File: config.mk
export PLATFORM = ihp-sg13g2
export DESIGN_NAME = if_fetch_unit
export DESIGN_NICKNAME = d
export VERILOG_FILES = /design/src/rtl/if_pkg.sv /design/src/rtl/if_fetch_fifo.sv /design/src/rtl/if_fetch_unit.sv
export SDC_FILE = /design/constraint.sdc
export NUM_CORES = 1
export LEC_CHECK = 0
export ABC_AREA = 1
export BUFFER_PORTS_ARGS = -buffer_cell sg13g2_buf_2
export CORE_ASPECT_RATIO = 0.7
export CORE_MARGIN = 20
export CORE_UTILIZATION = 46
export DETAILED_ROUTE_END_ITERATION = 12
export GPL_ROUTABILITY_DRIVEN = 0
export PLACE_DENSITY = 0.69
export SLEW_MARGIN = 5
export SYNTH_ARGS = -nofsm -noshare
export SYNTH_HDL_FRONTEND = slang
export SYNTH_SLANG_ARGS = --single-unit
File: constraint.sdc
create_clock -name clk -period 4.3 [get_ports clk]
set_input_delay 0.86 -clock clk [delete_from_list [all_inputs] [get_ports clk]]
set_output_delay 0.86 -clock clk [all_outputs]
set_load 0.05 [all_outputs]
File: src/rtl/if_pkg.sv
// Shared types and constants for the IF-stage fetch unit and its skid FIFO.
package if_pkg;

    localparam int XLEN = 32;
    localparam logic [XLEN-1:0] NOP_INSTR = 32'h0000_0013;
    localparam int PC_STEP = 4;

    typedef struct packed {
        logic [XLEN-1:0] pc;
        logic [XLEN-1:0] instr;
        logic            misaligned;
    } if_entry_t;

endpackage

File: src/rtl/if_fetch_fifo.sv
// Small synchronous FIFO of fetched {pc, instr, misaligned} entries toward ID.
// Flush beats push and pop; the head reads as all-zero while the FIFO is empty.
module if_fetch_fifo
    import if_pkg::*;
#(
    parameter int BUF_DEPTH = 2
) (
    input  logic                             clk,
    input  logic                             reset,
    input  logic                             push,
    input  if_entry_t                        push_data,
    input  logic                             pop,
    input  logic                             flush,
    output logic [$clog2(BUF_DEPTH+1)-1:0]   count,
    output if_entry_t                        head
);

    localparam int CNT_W = $clog2(BUF_DEPTH + 1);
    localparam int PTR_W = (BUF_DEPTH > 1) ? $clog2(BUF_DEPTH) : 1;

    if_entry_t        mem_q [BUF_DEPTH];
    if_entry_t        mem_d [BUF_DEPTH];
    logic [PTR_W-1:0] wr_ptr_q, wr_ptr_d;
    logic [PTR_W-1:0] rd_ptr_q, rd_ptr_d;
    logic [CNT_W-1:0] count_q, count_d;
    logic             do_push, do_pop;

    function automatic logic [PTR_W-1:0] next_ptr(input logic [PTR_W-1:0] p);
        return (p == PTR_W'(BUF_DEPTH - 1)) ? '0 : p + PTR_W'(1);
    endfunction

    always_comb begin
        mem_d    = mem_q;
        wr_ptr_d = wr_ptr_q;
        rd_ptr_d = rd_ptr_q;
        count_d  = count_q;
        do_push  = push && !flush;
        do_pop   = pop && !flush && (count_q != '0);
        if (flush) begin
            wr_ptr_d = '0;
            rd_ptr_d = '0;
            count_d  = '0;
        end else begin
            if (do_push) begin
                mem_d[wr_ptr_q] = push_data;
                wr_ptr_d        = next_ptr(wr_ptr_q);
            end
            if (do_pop) begin
                rd_ptr_d = next_ptr(rd_ptr_q);
            end
            count_d = count_q + CNT_W'(do_push) - CNT_W'(do_pop);
        end
    end

    always_ff @(posedge clk) begin
        if (!reset) begin
            mem_q    <= '{default: '0};
            wr_ptr_q <= '0;
            rd_ptr_q <= '0;
            count_q  <= '0;
        end else begin
            mem_q    <= mem_d;
            wr_ptr_q <= wr_ptr_d;
            rd_ptr_q <= rd_ptr_d;
            count_q  <= count_d;
        end
    end

    assign count = count_q;
    assign head  = (count_q != '0) ? mem_q[rd_ptr_q] : '0;

endmodule

File: src/rtl/if_fetch_unit.sv
// IF-stage fetch initiator: drives pc_req into imem, captures the word one cycle later
// and queues it toward ID. Optional IF_MISALIGN_CHECK_EN traps misaligned redirect targets.
module if_fetch_unit
    import if_pkg::*;
#(
    parameter logic [XLEN-1:0] RESET_PC  = '0,
    parameter int              BUF_DEPTH = 2
) (
    input  logic            clk,
    input  logic            reset,
    output logic [XLEN-1:0] imem_pc,
    input  logic [XLEN-1:0] imem_instr,
    input  logic            stall_i,
    input  logic            redirect_valid,
    input  logic [XLEN-1:0] redirect_pc,
    output logic            if_valid,
    output logic [XLEN-1:0] if_pc,
    output logic [XLEN-1:0] if_instr,
    output logic [XLEN-1:0] if_pc_plus4
`ifdef IF_MISALIGN_CHECK_EN
    ,
    output logic            if_misaligned
`endif
);

    localparam int CNT_W = $clog2(BUF_DEPTH + 1);

    logic [XLEN-1:0]  pc_req_q, pc_req_d;
    logic [XLEN-1:0]  inflight_pc_q, inflight_pc_d;
    logic             inflight_q, inflight_d;
    logic [XLEN-1:0]  target_pc;
    logic [CNT_W-1:0] fifo_count;
    logic [CNT_W:0]   occupancy;
    logic             pop, issue;
    if_entry_t        push_entry, fifo_head;

`ifdef IF_MISALIGN_CHECK_EN
    logic halt_q, halt_d;
    logic inflight_mis_q, inflight_mis_d;
`endif

    assign if_valid = (fifo_count != '0);
    assign pop      = if_valid && !stall_i;

    // Credits: FIFO entries plus the word still in imem must never exceed BUF_DEPTH.
    always_comb begin
        occupancy = {1'b0, fifo_count} + (CNT_W+1)'(inflight_q);
        issue     = (occupancy < (CNT_W+1)'(BUF_DEPTH)) ||
                    ((occupancy == (CNT_W+1)'(BUF_DEPTH)) && pop);

        push_entry.pc         = inflight_pc_q;
        push_entry.instr      = imem_instr;
        push_entry.misaligned = 1'b0;

`ifdef IF_MISALIGN_CHECK_EN
        target_pc = redirect_pc;
        if (halt_q) begin
            issue = 1'b0;
        end
        if (inflight_mis_q) begin
            push_entry.instr      = NOP_INSTR;
            push_entry.misaligned = 1'b1;
        end
`else
        target_pc = redirect_pc & ~XLEN'(3);
`endif

        pc_req_d      = pc_req_q;
        inflight_d    = 1'b0;
        inflight_pc_d = inflight_pc_q;
        if (redirect_valid) begin
            pc_req_d = target_pc;
        end else if (issue) begin
            inflight_d    = 1'b1;
            inflight_pc_d = pc_req_q;
            pc_req_d      = pc_req_q + XLEN'(PC_STEP);
        end

`ifdef IF_MISALIGN_CHECK_EN
        halt_d         = halt_q;
        inflight_mis_d = 1'b0;
        if (redirect_valid) begin
            halt_d = 1'b0;
        end else if (issue && (pc_req_q[1:0] != 2'b00)) begin
            halt_d         = 1'b1;
            inflight_mis_d = 1'b1;
        end
`endif
    end

    always_ff @(posedge clk) begin
        if (!reset) begin
            pc_req_q      <= RESET_PC;
            inflight_q    <= 1'b0;
            inflight_pc_q <= '0;
        end else begin
            pc_req_q      <= pc_req_d;
            inflight_q    <= inflight_d;
            inflight_pc_q <= inflight_pc_d;
        end
    end

`ifdef IF_MISALIGN_CHECK_EN
    always_ff @(posedge clk) begin
        if (!reset) begin
            halt_q         <= 1'b0;
            inflight_mis_q <= 1'b0;
        end else begin
            halt_q         <= halt_d;
            inflight_mis_q <= inflight_mis_d;
        end
    end
`endif

    // Redirect flushes; the word returning for a killed fetch is dropped via inflight<=0.
    if_fetch_fifo #(
        .BUF_DEPTH (BUF_DEPTH)
    ) u_fifo (
        .clk       (clk),
        .reset     (reset),
        .push      (inflight_q),
        .push_data (push_entry),
        .pop       (pop),
        .flush     (redirect_valid),
        .count     (fifo_count),
        .head      (fifo_head)
    );

    assign imem_pc     = pc_req_q;
    assign if_pc       = fifo_head.pc;
    assign if_instr    = fifo_head.instr;
    assign if_pc_plus4 = fifo_head.pc + XLEN'(PC_STEP);

`ifdef IF_MISALIGN_CHECK_EN
    assign if_misaligned = fifo_head.misaligned;
`else
    logic misaligned_unused;
    assign misaligned_unused = fifo_head.misaligned;
`endif

endmodule

; ---- Word-level counts from Yosys, hierarchy flattened
; Index checks and enable logic that the tools add are counted.
[op_classes]
addsub = 7
mux = 12
magnitude_cmp = 4
eq_ne = 1
n_bitwise = 4
reduce_logical = 14
[op_table]
columns = cell, count
row1 = two-way mux 65 bit, 5
row2 = bitwise mux 130 bit, 1
row3 = demux 65 bit (select 1 bit), 1
row4 = adder 32 x 3 -> 32 bit (second input constant), 2
row5 = two-way mux 32 bit, 2
row6 = logical AND 1 bit, 6
row7 = >= comparator 2 bit (second input constant), 2
row8 = inverter 1 -> 2 bit, 2
row9 = AND reduction 2 bit, 2
row10 = nonzero test 2 bit, 2
row11 = adder 2 x 1 -> 3 bit, 1
row12 = equality test 3 x 2 -> 1 bit (second input constant), 1
row13 = < comparator 3 x 2 -> 1 bit (second input constant), 1
row14 = two-way mux 1 bit, 3
row15 = adder 1 bit (second input constant), 2
row16 = adder 2 x 1 -> 2 bit, 1
row17 = logical NOT 1 bit, 2
row18 = < comparator 2 x 1 -> 1 bit (second input constant), 1
row19 = inverter 1 bit, 2
row20 = OR reduction 2 bit, 1
row21 = subtractor 2 x 1 -> 2 bit, 1
row22 = logical OR 1 bit, 1
[totals]
word_cells = 55
inputBits = 68
output_inout_bits = 129
register_bits = 199

; ---- Logic depth before layout (Yosys ltp)
; Gate-level depths: netlist (run 1).
[depth]
depth_word = 6
ltp_mapped = 17
ltp_nobuf = 16

; ---- Hierarchy
; Synthesis (run 1) repeated with hierarchy kept, for this count alone.
[unflattened]
hier_cells = 1190
hier_area_um2 = 18259.0
[by_module_without_submodules]
columns = mod, seq_area_each_um2, cells_each, area_per_inst_um2, instances
row1 = if_fetch_fifo, 6564.5, 754, 11929.7, 1
row2 = if_fetch_unit, 2988.3, 436, 6329.3, 1

; ---- Worst setup path after synthesis (run 1)
; Ideal clock, no wire load.
[synth_timing]
path_kind = register to output
from = register u_fifo.count_q[0], in the netlist u_fifo.count[0]
to = output if_pc_plus4[30]
path_stages_with_launch = 17
required_time_ns = 3.440
slack_ns = 0.351
arrival_time_ns = 3.089
path_buffers = 2
path_cell_list = dfrbpq_1 -> inv_1 -> nand2_2 -> buf_4 -> inv_1 -> nor3_1 -> inv_1 -> nor3_2 -> nand4_1 -> buf_4 -> nor3_2 -> nand4_1 -> nor3_2 -> nand4_1 -> nor3_2 -> nand4_1 -> xnor2_1
[synth_between]
elab_chain_len = 3
[synth_lines]
columns = element, line_no
row1 = from (decl), if_fetch_fifo.sv:25  ; logic [CNT_W-1:0] count_q, count_d;
row2 = from (signal assigned), if_fetch_fifo.sv:65  ; count_q <= count_d;
row3 = nonzero test 2 bit, if_fetch_fifo.sv:70  ; assign head = (count_q != '0) ? mem_q[rd_ptr_q] : '0;
row4 = two-way mux 65 bit, if_fetch_fifo.sv:70
row5 = net if_pc[9], if_fetch_unit.sv:17  ; output logic [XLEN-1:0] if_pc,
row6 = adder 32 x 3 -> 32 bit, if_fetch_unit.sv:132  ; assign if_pc_plus4 = fifo_head.pc + XLEN'(PC_STEP);
row7 = to (decl), if_fetch_unit.sv:19  ; output logic [XLEN-1:0] if_pc_plus4
; The timed path passes the listed nets, and every way through them passes these cells.

; ---- Worst setup path in the final report (run 1)
[layout_timing]
from = register u_fifo.rd_ptr_q
to = output if_pc_plus4[11]
[layout_between]
elab_chain_len = 6
[layout_lines]
columns = element, line_no
row1 = from (decl), if_fetch_fifo.sv:24  ; logic [PTR_W-1:0] rd_ptr_q, rd_ptr_d;
row2 = from (signal assigned), if_fetch_fifo.sv:64  ; rd_ptr_q <= rd_ptr_d;
row3 = inverter 1 -> 2 bit (not written as such), if_fetch_fifo.sv:70
row4 = two-way mux 65 bit (not written as such) (3 in a row), if_fetch_fifo.sv:70
row5 = two-way mux 65 bit, if_fetch_fifo.sv:70
row6 = adder 32 x 3 -> 32 bit, if_fetch_unit.sv:132
; No other way between the ends. The select of a mux whose other input is x is not followed.

==> results of run 1 <==
[state kept, by name (all words and copies together) (netlist names)]
| signal | count |
|---|---|
| u_fifo.mem_q | 124 |
| imem_pc | 30 |
| inflight_pc_q | 30 |
| u_fifo.count | 2 |
| inflight_q | 1 |
| u_fifo.rd_ptr_q | 1 |
| u_fifo.wr_ptr_q | 1 |
[metal layers]
metal	routed length (um)	track usage (%)	up-vias
Metal3	16400	14.2	157
Metal4	763	0	2
Metal5	4	0	-
Metal2	21100	21.6	3948
Metal1	-	-	4844
[stage by stage]
step                setup slack [ns]  TNS [ns]  util (%)
detailed placement           -0.0674    -0.128      56.0
finish                       0.00922         0      61.6
global placement               0.186         0      56.0
global route                  -0.191    -0.512      61.6
CTS                           0.0226         0      60.3
floorplan                      0.351         0         -
[repair_timing]
action | 4_1_cts | 5_1_grt
setup buffers | 5 | 64
endpoints found under the setup margin | 8 | 7
pin swaps | 2 | 12
resized for setup | 0 | 8
[power groups by stage]
stage                     logic (mW)  registers (mW)  clock network, mW
after floorplan                0.132            2.52                  0
after global placement         0.223            2.50                  0
after detailed placement       0.226            2.50                  0
after CTS                      0.227            2.48               1.68
after global routing           0.258            2.49               1.76
final                          0.230            2.48               1.65
[critical path: cells and delay by family, from the launching register on]
kind,cells,cell delay [ns]
compound gates,1,0.11
buf+inv,25,1.93
flops,1,0.21
xor+xnor,1,0.12
simple gates,4,0.69
[final cells by class]
| type | instances | share of cell area (%) |
|---|---|---|
| inverters | 178 | 4.29 |
| repair buffers | 377 | 13.8 |
| clock inverters | 3 | 0.0721 |
| multi-input cells | 682 | 28.0 |
| flip-flops and latches | 189 | 40.9 |
| clock buffers | 49 | 6.64 |
| tie cells | 195 | 6.25 |
[cells by family (layout without fill, tap and decap cells)]
family	Yosys count	after routing	share of synthesized area [%]
flops	189	189	53.5
simple gates	186	186	9.50
other cells	2	195	0.0838
xor+xnor	26	26	2.18
compound gates	470	470	25.0
buf+inv	272	607	9.78
[layout by cell type, fill, tap and decap left out]
cell type and n:
sg13g2_nand2_1 44, sg13g2_o21ai_1 219, sg13g2_xor2_1 11, sg13g2_buf_8 35
sg13g2_nand3b_1 2, sg13g2_buf_1 184, sg13g2_tielo 6, sg13g2_buf_16 16
sg13g2_dfrbpq_1 188, sg13g2_nor2b_1 16, sg13g2_nand4_1 10, sg13g2_nor2_1 35
sg13g2_xnor2_1 15, sg13g2_a22oi_1 25, sg13g2_dfrbpq_2 1, sg13g2_nand2b_1 4
sg13g2_a221oi_1 2, sg13g2_nand2_2 1, sg13g2_nor3_1 14, sg13g2_a21oi_2 1
sg13g2_a21oi_1 223, sg13g2_inv_2 1, sg13g2_tiehi 189, sg13g2_buf_2 189
sg13g2_inv_1 180, sg13g2_nor3_2 10, sg13g2_buf_4 2, sg13g2_and2_1 4
sg13g2_nand3_1 46
[worst max path at each step]
stage	from	endpoint	slack, ns	depth (start not counted)
finish	u_fifo.rd_ptr_q	if_pc_plus4[11]	0.009	31
global placement	u_fifo.rd_ptr_q	if_pc_plus4[31]	0.19	16
global route	u_fifo.rd_ptr_q	if_pc_plus4[11]	-0.19	32
detailed placement	u_fifo.rd_ptr_q	if_pc_plus4[30]	-0.07	16
floorplan	u_fifo.count[0]	if_pc_plus4[30]	0.35	16
CTS	u_fifo.rd_ptr_q	if_pc_plus4[30]	0.02	18
==> flow_summary.yaml, run 1 <==
power_and_ir_drop:
  totalPowerFinal_mw: 4.37
  comb_power_share_pct: 5.3
  cellLeakagePower_nw: 997
  share_clk_of_total_power_pct: 37.9
  peakVddDrop_v: 0.00324
  sw_frac_of_total_pct: 16.8
  p_seq_share_pct: 56.9
  p_int_mw: 3.63
  switchingPower_mw: 0.733
  powerDensity_nw_per_um2: 193
die:
  design.core.area_um2: 36700
  well_tap_count: 0
  die_height_um: 202
  io_pins: 197
  floorplan_die_area_um2: 55000
  dieWidth_um: 272
  initial_core_util_pct: 47.1
  placementRows: 42
final_layout:
  final_net_count: 1740
  final_design_area_no_fill_um2: 22600
  fin_cells: 1673
  layout-drive-gt1-share_pct: 15.3
  number_of_diodes: 0
  nFillCells: 1978
  multiInputGateArea_um2: 6350
  area_growth_pct: 30.8
  layout.area.seq_um2: 9260
placement:
  place_hpwl_mm: 29.6
  buffer_ports.inserted: 188
  placed_area_um2: 20600
  dpl.cell_count: 1552
timing:
  slew-limit-headroom_pct: 80.9
  clock-skew-final_ns: 0.00386
  finalHoldViolCount: 0
  fin_hold_ws_ns: 0.286
  setup_viol: 0
  fin_crit_sh_pct: 99.8
  fin_crit_ns: 4.29
  drv_fanout: 1
  final-max-slew-violation-count: 0
  timing.fmax_ghz: 0.233
  max_slew.worst_pin.slew_ns: 0.478
critical_path:
  timing.critical_path.mode_cell: "sg13g2_buf_1"
  max_incr_delay_on_cp_ns: 0.21
  cpMaxStageDelayCell: "sg13g2_dfrbpq_2"
  worst-r2r-cell-count: 15
  worst_reg_to_reg_setup_slack_ns: 0.95
  cp_arrival_ns: 3.43
  setup.worst_path.class: "reg2out"
  start_kind: "flop"
  reg2reg_to: "imem_pc[30]"
  r2r-start: "imem_pc[3]"
  setup.worst_path.end_class: "primary output"
  worst-path-max-fanout: 7
  cp.required_ns: 3.44
logic_synthesis:
  synthMostInstantiatedCell: "sg13g2_a21oi_1"
  netlist.top_cell.by_area: "sg13g2_dfrbpq_1"
  yosys_warnings: 1
  avgSynthCellArea_um2: 15.1
  yosysTopAreaCellShare_pct: 53.5
  synthCells: 1145
  synth_seq_area_share_pct: 53.5
  yosys.cell_types.count: 27
  synth_top_cells_by_area: "sg13g2_dfrbpq_1, sg13g2_a21oi_1, sg13g2_o21ai_1"
  postSynthRegisterBits: 189
  post_synth_instance_area_um2: 17300
  synth_top_cells_by_count: "sg13g2_a21oi_1, sg13g2_o21ai_1, sg13g2_dfrbpq_1"
  dominantRegCellSynth: "sg13g2_dfrbpq_1"
outcome:
  run_status: "finished, violations left"
  failed_checks: "fanout limit"
min_path:
  worstHoldPathCells: 2
  hold-path-endpoint: "u_fifo.mem_q[122]"
  hold_start: "u_fifo.mem_q[122]"
  min_path_type: "reg2reg"
clock_network:
  worstSkewPairLatency_ns: 0.37
  h-tree-depth: 5
  ctsLongestPathBuffers: 3
  cts_clock_pin_slew_for_the_worst_setup_and_hold_paths_ns: 0.03
  tritoncts: "done"
  cts_inserted_buffers: 49
  hold_buffers: 0
  clock-root-buffer: "sg13g2_buf_8"
  clock-sinks: 189
global_routing:
  remaining_global_route_overflow: 0
  grt_util_all_layers_pct: 8.76
  vias_in_the_first_global_route: 9053
  grt_pass1_wl_mm: 58.0
  maximum_number_of_pins_on_one_net_before_global_route_repair: 17
  grt_antenna_before_repair: 0
route:
  routed_wirelength_mm: 38.2
  route.detailed.drc: 0
  detailroute.via_count: 8951
  wl_per_cell_um: 22.8
  postRouteAntennaNets: 0
  vias_per_cell: 5.35
  drt_pre_antenna_iters: 4
  drtIter0Drc: 433
job:
  max-cap-violations: 0
No activity file was read; power rests on OpenSTA's default activity.
==> run 2, diff against run 1 <==
--- a/config.mk
+++ b/config.mk
@@ -12,7 +12,7 @@
 export CORE_UTILIZATION = 46
 export DETAILED_ROUTE_END_ITERATION = 12
 export GPL_ROUTABILITY_DRIVEN = 0
-export PLACE_DENSITY = 0.69
+export PLACE_DENSITY = 0.72
 export SLEW_MARGIN = 5
 export SYNTH_ARGS = -nofsm -noshare
 export SYNTH_HDL_FRONTEND = slang
==> constraint.sdc (replaced) <==
create_clock -name clk -period 3.6 [get_ports clk]
set_input_delay 0.72 -clock clk [delete_from_list [all_inputs] [get_ports clk]]
set_output_delay 0.72 -clock clk [all_outputs]
set_load 0.05 [all_outputs]
==> flow_summary.yaml, run 2 (synthesis gave the netlist of run 1 again) <==
outcome:
  run_status: "finished, violations left"
  failed_checks: "fanout limit"
clock_network:
  ctsLongestPathBuffers: 3
  clock-sinks: 189
  tritoncts: "done"
  worstSkewPairLatency_ns: 0.37
  clock-root-buffer: "sg13g2_buf_8"
  cts_inserted_buffers: 49
  cts_clock_pin_slew_for_the_worst_setup_and_hold_paths_ns: 0.03
  h-tree-depth: 5
die:
  floorplan_die_area_um2: 55000
  design.core.area_um2: 36700
  well_tap_count: 0
  placementRows: 42
  dieWidth_um: 272
  io_pins: 197
  die_height_um: 202
  initial_core_util_pct: 47.1
timing:
  worst_slack_ns: 0.117
  finalHoldViolCount: 0
  drv_fanout: 1
  fin_crit_sh_pct: 96.7
  timing.fmax_ghz: 0.287
  fin_crit_ns: 3.48
  final-max-slew-violation-count: 0
  slew-limit-headroom_pct: 78.5
  unrepaired_setup_endpoints_after_global_routing: "true"
  clock-skew-final_ns: 0.00811
  setup_viol: 0
  max_slew.worst_pin.slew_ns: 0.538
  fin_hold_ws_ns: 0.285
critical_path:
  setup.worst_path.end_class: "primary output"
  max_incr_delay_on_cp_ns: 0.18
  worst-path-max-fanout: 7
  timing.critical_path.mode_cell: "sg13g2_nor3_2"
  setup.worst_path.class: "reg2out"
  cp.required_ns: 2.88
  worstPathBufferInverterCount: 8
  cp_arrival_ns: 2.76
  worstPathCellList: "inv_1 -> nand2_2 -> buf_1 -> inv_1 -> nor3_2 -> inv_1 -> nor3_2 -> nand4_1 -> buf_4 -> nor3_2 -> nand4_1 -> buf_4 -> nor3_2 -> nand4_1 -> nor3_2 -> buf_8 -> nand4_1 -> xnor2_1 -> buf_8"
  start_kind: "flop"
  worst_path_dominant_cell_family: "simple AND/OR/NAND/NOR gates"
  worst_reg_to_reg_setup_slack_ns: 0.55
  cpMaxStageDelayCell: "sg13g2_nand4_1"
job:
  max-cap-violations: 0
final_layout:
  mostFrequentLayoutCell: "sg13g2_o21ai_1"
  largest-register: "u_fifo.mem_q"
  number_of_diodes: 0
  fin_cells: 1642
  layout-drive-gt1-share_pct: 16.4
  nFillCells: 2014
  final_net_count: 1709
  largest_register_ff_count: 124
  area_growth_pct: 30.3
  layout.cells.most_common_list: "sg13g2_o21ai_1, sg13g2_a21oi_1, sg13g2_tiehi"
route:
  detailroute.via_count: 8783
  metal3RoutedLength_mm: 16.3
  postRouteAntennaNets: 0
  sum_of_metal4_wire_segment_lengths_after_detailed_routing_um: 698
  routed_wirelength_mm: 37.4
  drt_pre_antenna_iters: 4
  route.detailed.drc: 0
  wl_per_cell_um: 22.8
  vias_per_cell: 5.35
  drt-metal2-wl_mm: 20.4
  drtIter0Drc: 341
global_routing:
  grt_use_metal2_pct: 21.8
  grt_antenna_before_repair: 0
  grt_most_used_layer: "Metal2"
  metal3_usage_pct: 14.0
  vias_in_the_first_global_route: 9044
  maximum_number_of_pins_on_one_net_before_global_route_repair: 17
  grtUsagemetal4_pct: 0.0775
  grt_pass1_wl_mm: 58.3
  remaining_global_route_overflow: 0
  grt_util_all_layers_pct: 8.80
placement:
  dpl.cell_count: 1559
  pre_cts_ws_ns: -0.0349
  place_hpwl_mm: 29.4
  buffer_ports.inserted: 188
power_and_ir_drop:
  totalPowerFinal_mw: 5.21
  cellLeakagePower_nw: 996
  powerDensity_nw_per_um2: 231
  p_seq_share_pct: 56.9
  peakVddDrop_v: 0.00526
  sw_frac_of_total_pct: 16.8
  share_clk_of_total_power_pct: 37.8
  p_int_mw: 4.34
  switchingPower_mw: 0.875
  comb_power_share_pct: 5.3
min_path:
  min_path_type: "reg2reg"
[run 2: cell types whose count changed in the layout (fill, tap and decap cells not counted), sizes merged]
cell  delta
buf     -31
[run 2: repair_timing]
action	in CTS	in global routing
setup endpoints to repair	8	7
setup buffers	10	24
hold buffers	0	0
pin swaps	7	10
resized for setup	4	21
[run 2: metrics by stage]
step	utilization [%]	setup TNS, ns	instance area, um2
2_1_floorplan	-	0	18800
3_3_place_gp	56.2	0	20700
3_5_place_dp	56.2	-0.102	20700
4_1_cts	60.7	0	22300
5_1_grt	61.4	-0.753	22600
6_report	61.4	0	22600
[run 2: final cells by class]
class | count | area [um2] | share of cell area (%)
flip-flops and latches | 189 | 9260 | 41.0
multi-input cells | 682 | 6410 | 28.4
repair buffers | 346 | 2980 | 13.2
clock buffers | 49 | 1500 | 6.67
tie cells | 195 | 1420 | 6.27
inverters | 178 | 971 | 4.30
clock inverters | 3 | 16.3 | 0.0724
[run 2: worst paths after layout]
check / depth (start not counted) / start / end
setup / recovery: 19 / u_fifo.count[0] / if_pc_plus4[30]
hold / removal: 2 / u_fifo.mem_q[118] / u_fifo.mem_q[118]
setup reg to reg: 16 / imem_pc[3] / imem_pc[31]
hold reg to reg: 2 / u_fifo.mem_q[118] / u_fifo.mem_q[118]
[run 2: power groups by stage]
stage	Combinational [mW]	Sequential, mW	Clock [mW]
2_1_floorplan	0.158	3.01	0
3_3_place_gp	0.268	2.99	0
3_5_place_dp	0.272	2.99	0
4_1_cts	0.274	2.97	2.00
5_1_grt	0.311	2.97	2.09
6_report	0.278	2.97	1.97
[run 2: worst reg2reg max path: cells and delay by family (launching register included)]
family | cells | stage delay, ns
flops | 1 | 0.24
simple gates | 16 | 2.71
[run 2: metal layers]
| metal | up-vias | part of all wire [%] |
|---|---|---|
| Metal3 | 117 | 44 |
| Metal4 | 0 | 1.9 |
| Metal2 | 3882 | 54 |
| Metal1 | 4784 | - |
| Metal5 | - | 0 |
==> run 3, diff against run 2 <==
--- a/config.mk
+++ b/config.mk
@@ -8,7 +8,7 @@
 export ABC_AREA = 1
 export BUFFER_PORTS_ARGS = -buffer_cell sg13g2_buf_2
 export CORE_ASPECT_RATIO = 0.7
-export CORE_MARGIN = 20
+export CORE_MARGIN = 35
 export CORE_UTILIZATION = 46
 export DETAILED_ROUTE_END_ITERATION = 12
 export GPL_ROUTABILITY_DRIVEN = 0
==> flow_summary.yaml, run 3 (synthesis gave the netlist of run 1 again) <==
outcome:
  run_status: "finished, violations left"
  failed_checks: "fanout limit"
placement:
  dpl.cell_count: 1559
  pre_cts_ws_ns: -0.0624
  place_hpwl_mm: 33.0
  buffer_ports.inserted: 188
clock_network:
  worstSkewPairLatency_ns: 0.37
  tritoncts: "done"
  h-tree-depth: 5
  cts_clock_pin_slew_for_the_worst_setup_and_hold_paths_ns: 0.03
  clock-sinks: 189
  clock-root-buffer: "sg13g2_buf_8"
  hold_buffers: 0
  ctsLongestPathBuffers: 3
  cts_inserted_buffers: 49
min_path:
  min_path_type: "reg2reg"
global_routing:
  grt_util_all_layers_pct: 7.29
  grtUsagemetal4_pct: 0
  maximum_number_of_pins_on_one_net_before_global_route_repair: 17
  vias_in_the_first_global_route: 8936
  grt_antenna_before_repair: 0
  grt_use_metal2_pct: 17.8
  grt_most_used_layer: "Metal2"
  metal3_usage_pct: 11.9
  remaining_global_route_overflow: 0
  grt_pass1_wl_mm: 60.4
timing:
  finalHoldViolCount: 0
  final-max-slew-violation-count: 0
  fin_crit_ns: 3.51
  unrepaired_setup_endpoints_after_global_routing: "true"
  max_slew.worst_pin.slew_ns: 0.586
  totalNegativeSetupSlack_ns: 0
  worst_slack_ns: 0.0943
  clock-skew-final_ns: 0.00664
  timing.fmax_ghz: 0.285
  drv_fanout: 1
  fin_crit_sh_pct: 97.4
  slew-limit-headroom_pct: 76.6
  setup_viol: 0
final_layout:
  layout.cells.most_common_list: "sg13g2_a21oi_1, sg13g2_o21ai_1, sg13g2_tiehi"
  nFillCells: 1997
  layout-drive-gt1-share_pct: 16.3
  fin_cells: 1628
  area_growth_pct: 29.4
  largest-register: "u_fifo.mem_q"
  largest_register_ff_count: 124
  number_of_diodes: 0
  mostFrequentLayoutCell: "sg13g2_a21oi_1"
  final_net_count: 1695
die:
  initial_core_util_pct: 47.1
  floorplan_die_area_um2: 70100
  well_tap_count: 0
  design.core.area_um2: 36700
  io_pins: 197
  placementRows: 42
  die_height_um: 232
  dieWidth_um: 302
route:
  detailroute.via_count: 8742
  vias_per_cell: 5.37
  route.detailed.drc: 0
  drtIter0Drc: 364
  drt_pre_antenna_iters: 5
  wl_per_cell_um: 24.8
  routed_wirelength_mm: 40.4
  postRouteAntennaNets: 0
critical_path:
  r2r-start: "imem_pc[2]"
  critical_path.endpoint: "if_pc_plus4[30]"
  worst-path-max-fanout: 8
  setup.worst_path.end_class: "primary output"
  worst_reg_to_reg_setup_slack_ns: 0.45
  cp.required_ns: 2.88
  crit_path_start: "u_fifo.count[0]"
  setup.worst_path.class: "reg2out"
  start_kind: "flop"
  reg2reg_to: "imem_pc[31]"
  worst-r2r-cell-count: 17
  cp_arrival_ns: 2.79
power_and_ir_drop:
  peakVddDrop_v: 0.00275
  powerDensity_nw_per_um2: 233
  cellLeakagePower_nw: 1010
job:
  max-cap-violations: 0
[run 3: changes by cell type in the layout (fill, tap and decap cells not counted), moves of 2 or more]
cell,before,now
sg13g2_buf_8,40,37
sg13g2_a21oi_2,6,4
sg13g2_a21oi_1,218,220
sg13g2_buf_1,151,138
[run 3: timing repair]
item,4_1_cts,5_1_grt
pin swaps,7,6
setup buffers,10,8
endpoints found under the setup margin,8,8
resized for setup,5,14
[run 3: how the worst min path moves through the flow]
stage / from / endpoint / slack [ns] / cells past startpoint
2_1_floorplan: u_fifo.mem_q[107] / u_fifo.mem_q[107] / 0.27 / 2
3_3_place_gp: u_fifo.mem_q[112] / u_fifo.mem_q[112] / 0.27 / 2
3_5_place_dp: u_fifo.mem_q[113] / u_fifo.mem_q[113] / 0.28 / 2
4_1_cts: u_fifo.mem_q[113] / u_fifo.mem_q[113] / 0.29 / 2
5_1_grt: u_fifo.mem_q[117] / u_fifo.mem_q[117] / 0.30 / 2
6_report: u_fifo.mem_q[78] / u_fifo.mem_q[78] / 0.29 / 2
[run 3: cell type report]
cell class              instances  area, um2  share of cell area, %
clock buffers                  49       1500                   6.71
flip-flops and latches        189       9260                   41.3
tie cells                     195       1420                   6.32
clock inverters                 3       16.3                 0.0729
inverters                     178        974                   4.35
repair buffers                332       2840                   12.7
multi-input cells             682       6400                   28.5
[run 3: power by group]
part | internal (mW) | switching [mW]
Clock | 1.32 | 0.647
Combinational | 0.0825 | 0.196
Sequential | 2.94 | 0.0306
[run 3: worst max-delay path, cell delays in order, from the launching register on]
cell             delay, ns
sg13g2_dfrbpq_1       0.17
sg13g2_inv_1          0.07
sg13g2_nand2_2        0.10
sg13g2_buf_1          0.12
sg13g2_o21ai_1        0.07
sg13g2_a21oi_2        0.12
sg13g2_nand4_1        0.14
sg13g2_buf_2          0.11
sg13g2_nor3_2         0.09
sg13g2_nand4_1        0.11
sg13g2_buf_4          0.11
sg13g2_nor3_2         0.08
sg13g2_nand4_1        0.11
sg13g2_buf_2          0.12
sg13g2_nor3_2         0.09
sg13g2_nand4_1        0.17
sg13g2_nor3_2         0.17
sg13g2_nand4_1        0.16
sg13g2_xnor2_1        0.15
sg13g2_buf_8          0.13
[run 3: per-layer routing]
layer	vias up	part of all wire, %	routed length [um]
Metal1	4761	-	-
Metal2	3829	55	22100
Metal3	152	43	17500
Metal4	0	1.9	764
Metal5	-	0	0
[run 3: through the flow]
step	instance area [um2]	util (%)	hold slack, ns	power (mW)
final	22400	61.0	0.286	5.21
after global routing	22400	61.0	0.300	5.36
after CTS	22300	60.7	0.287	5.23
after detailed placement	20700	56.2	0.279	3.27
after global placement	20700	56.2	0.275	3.26
after floorplan	18800	-	0.266	3.17
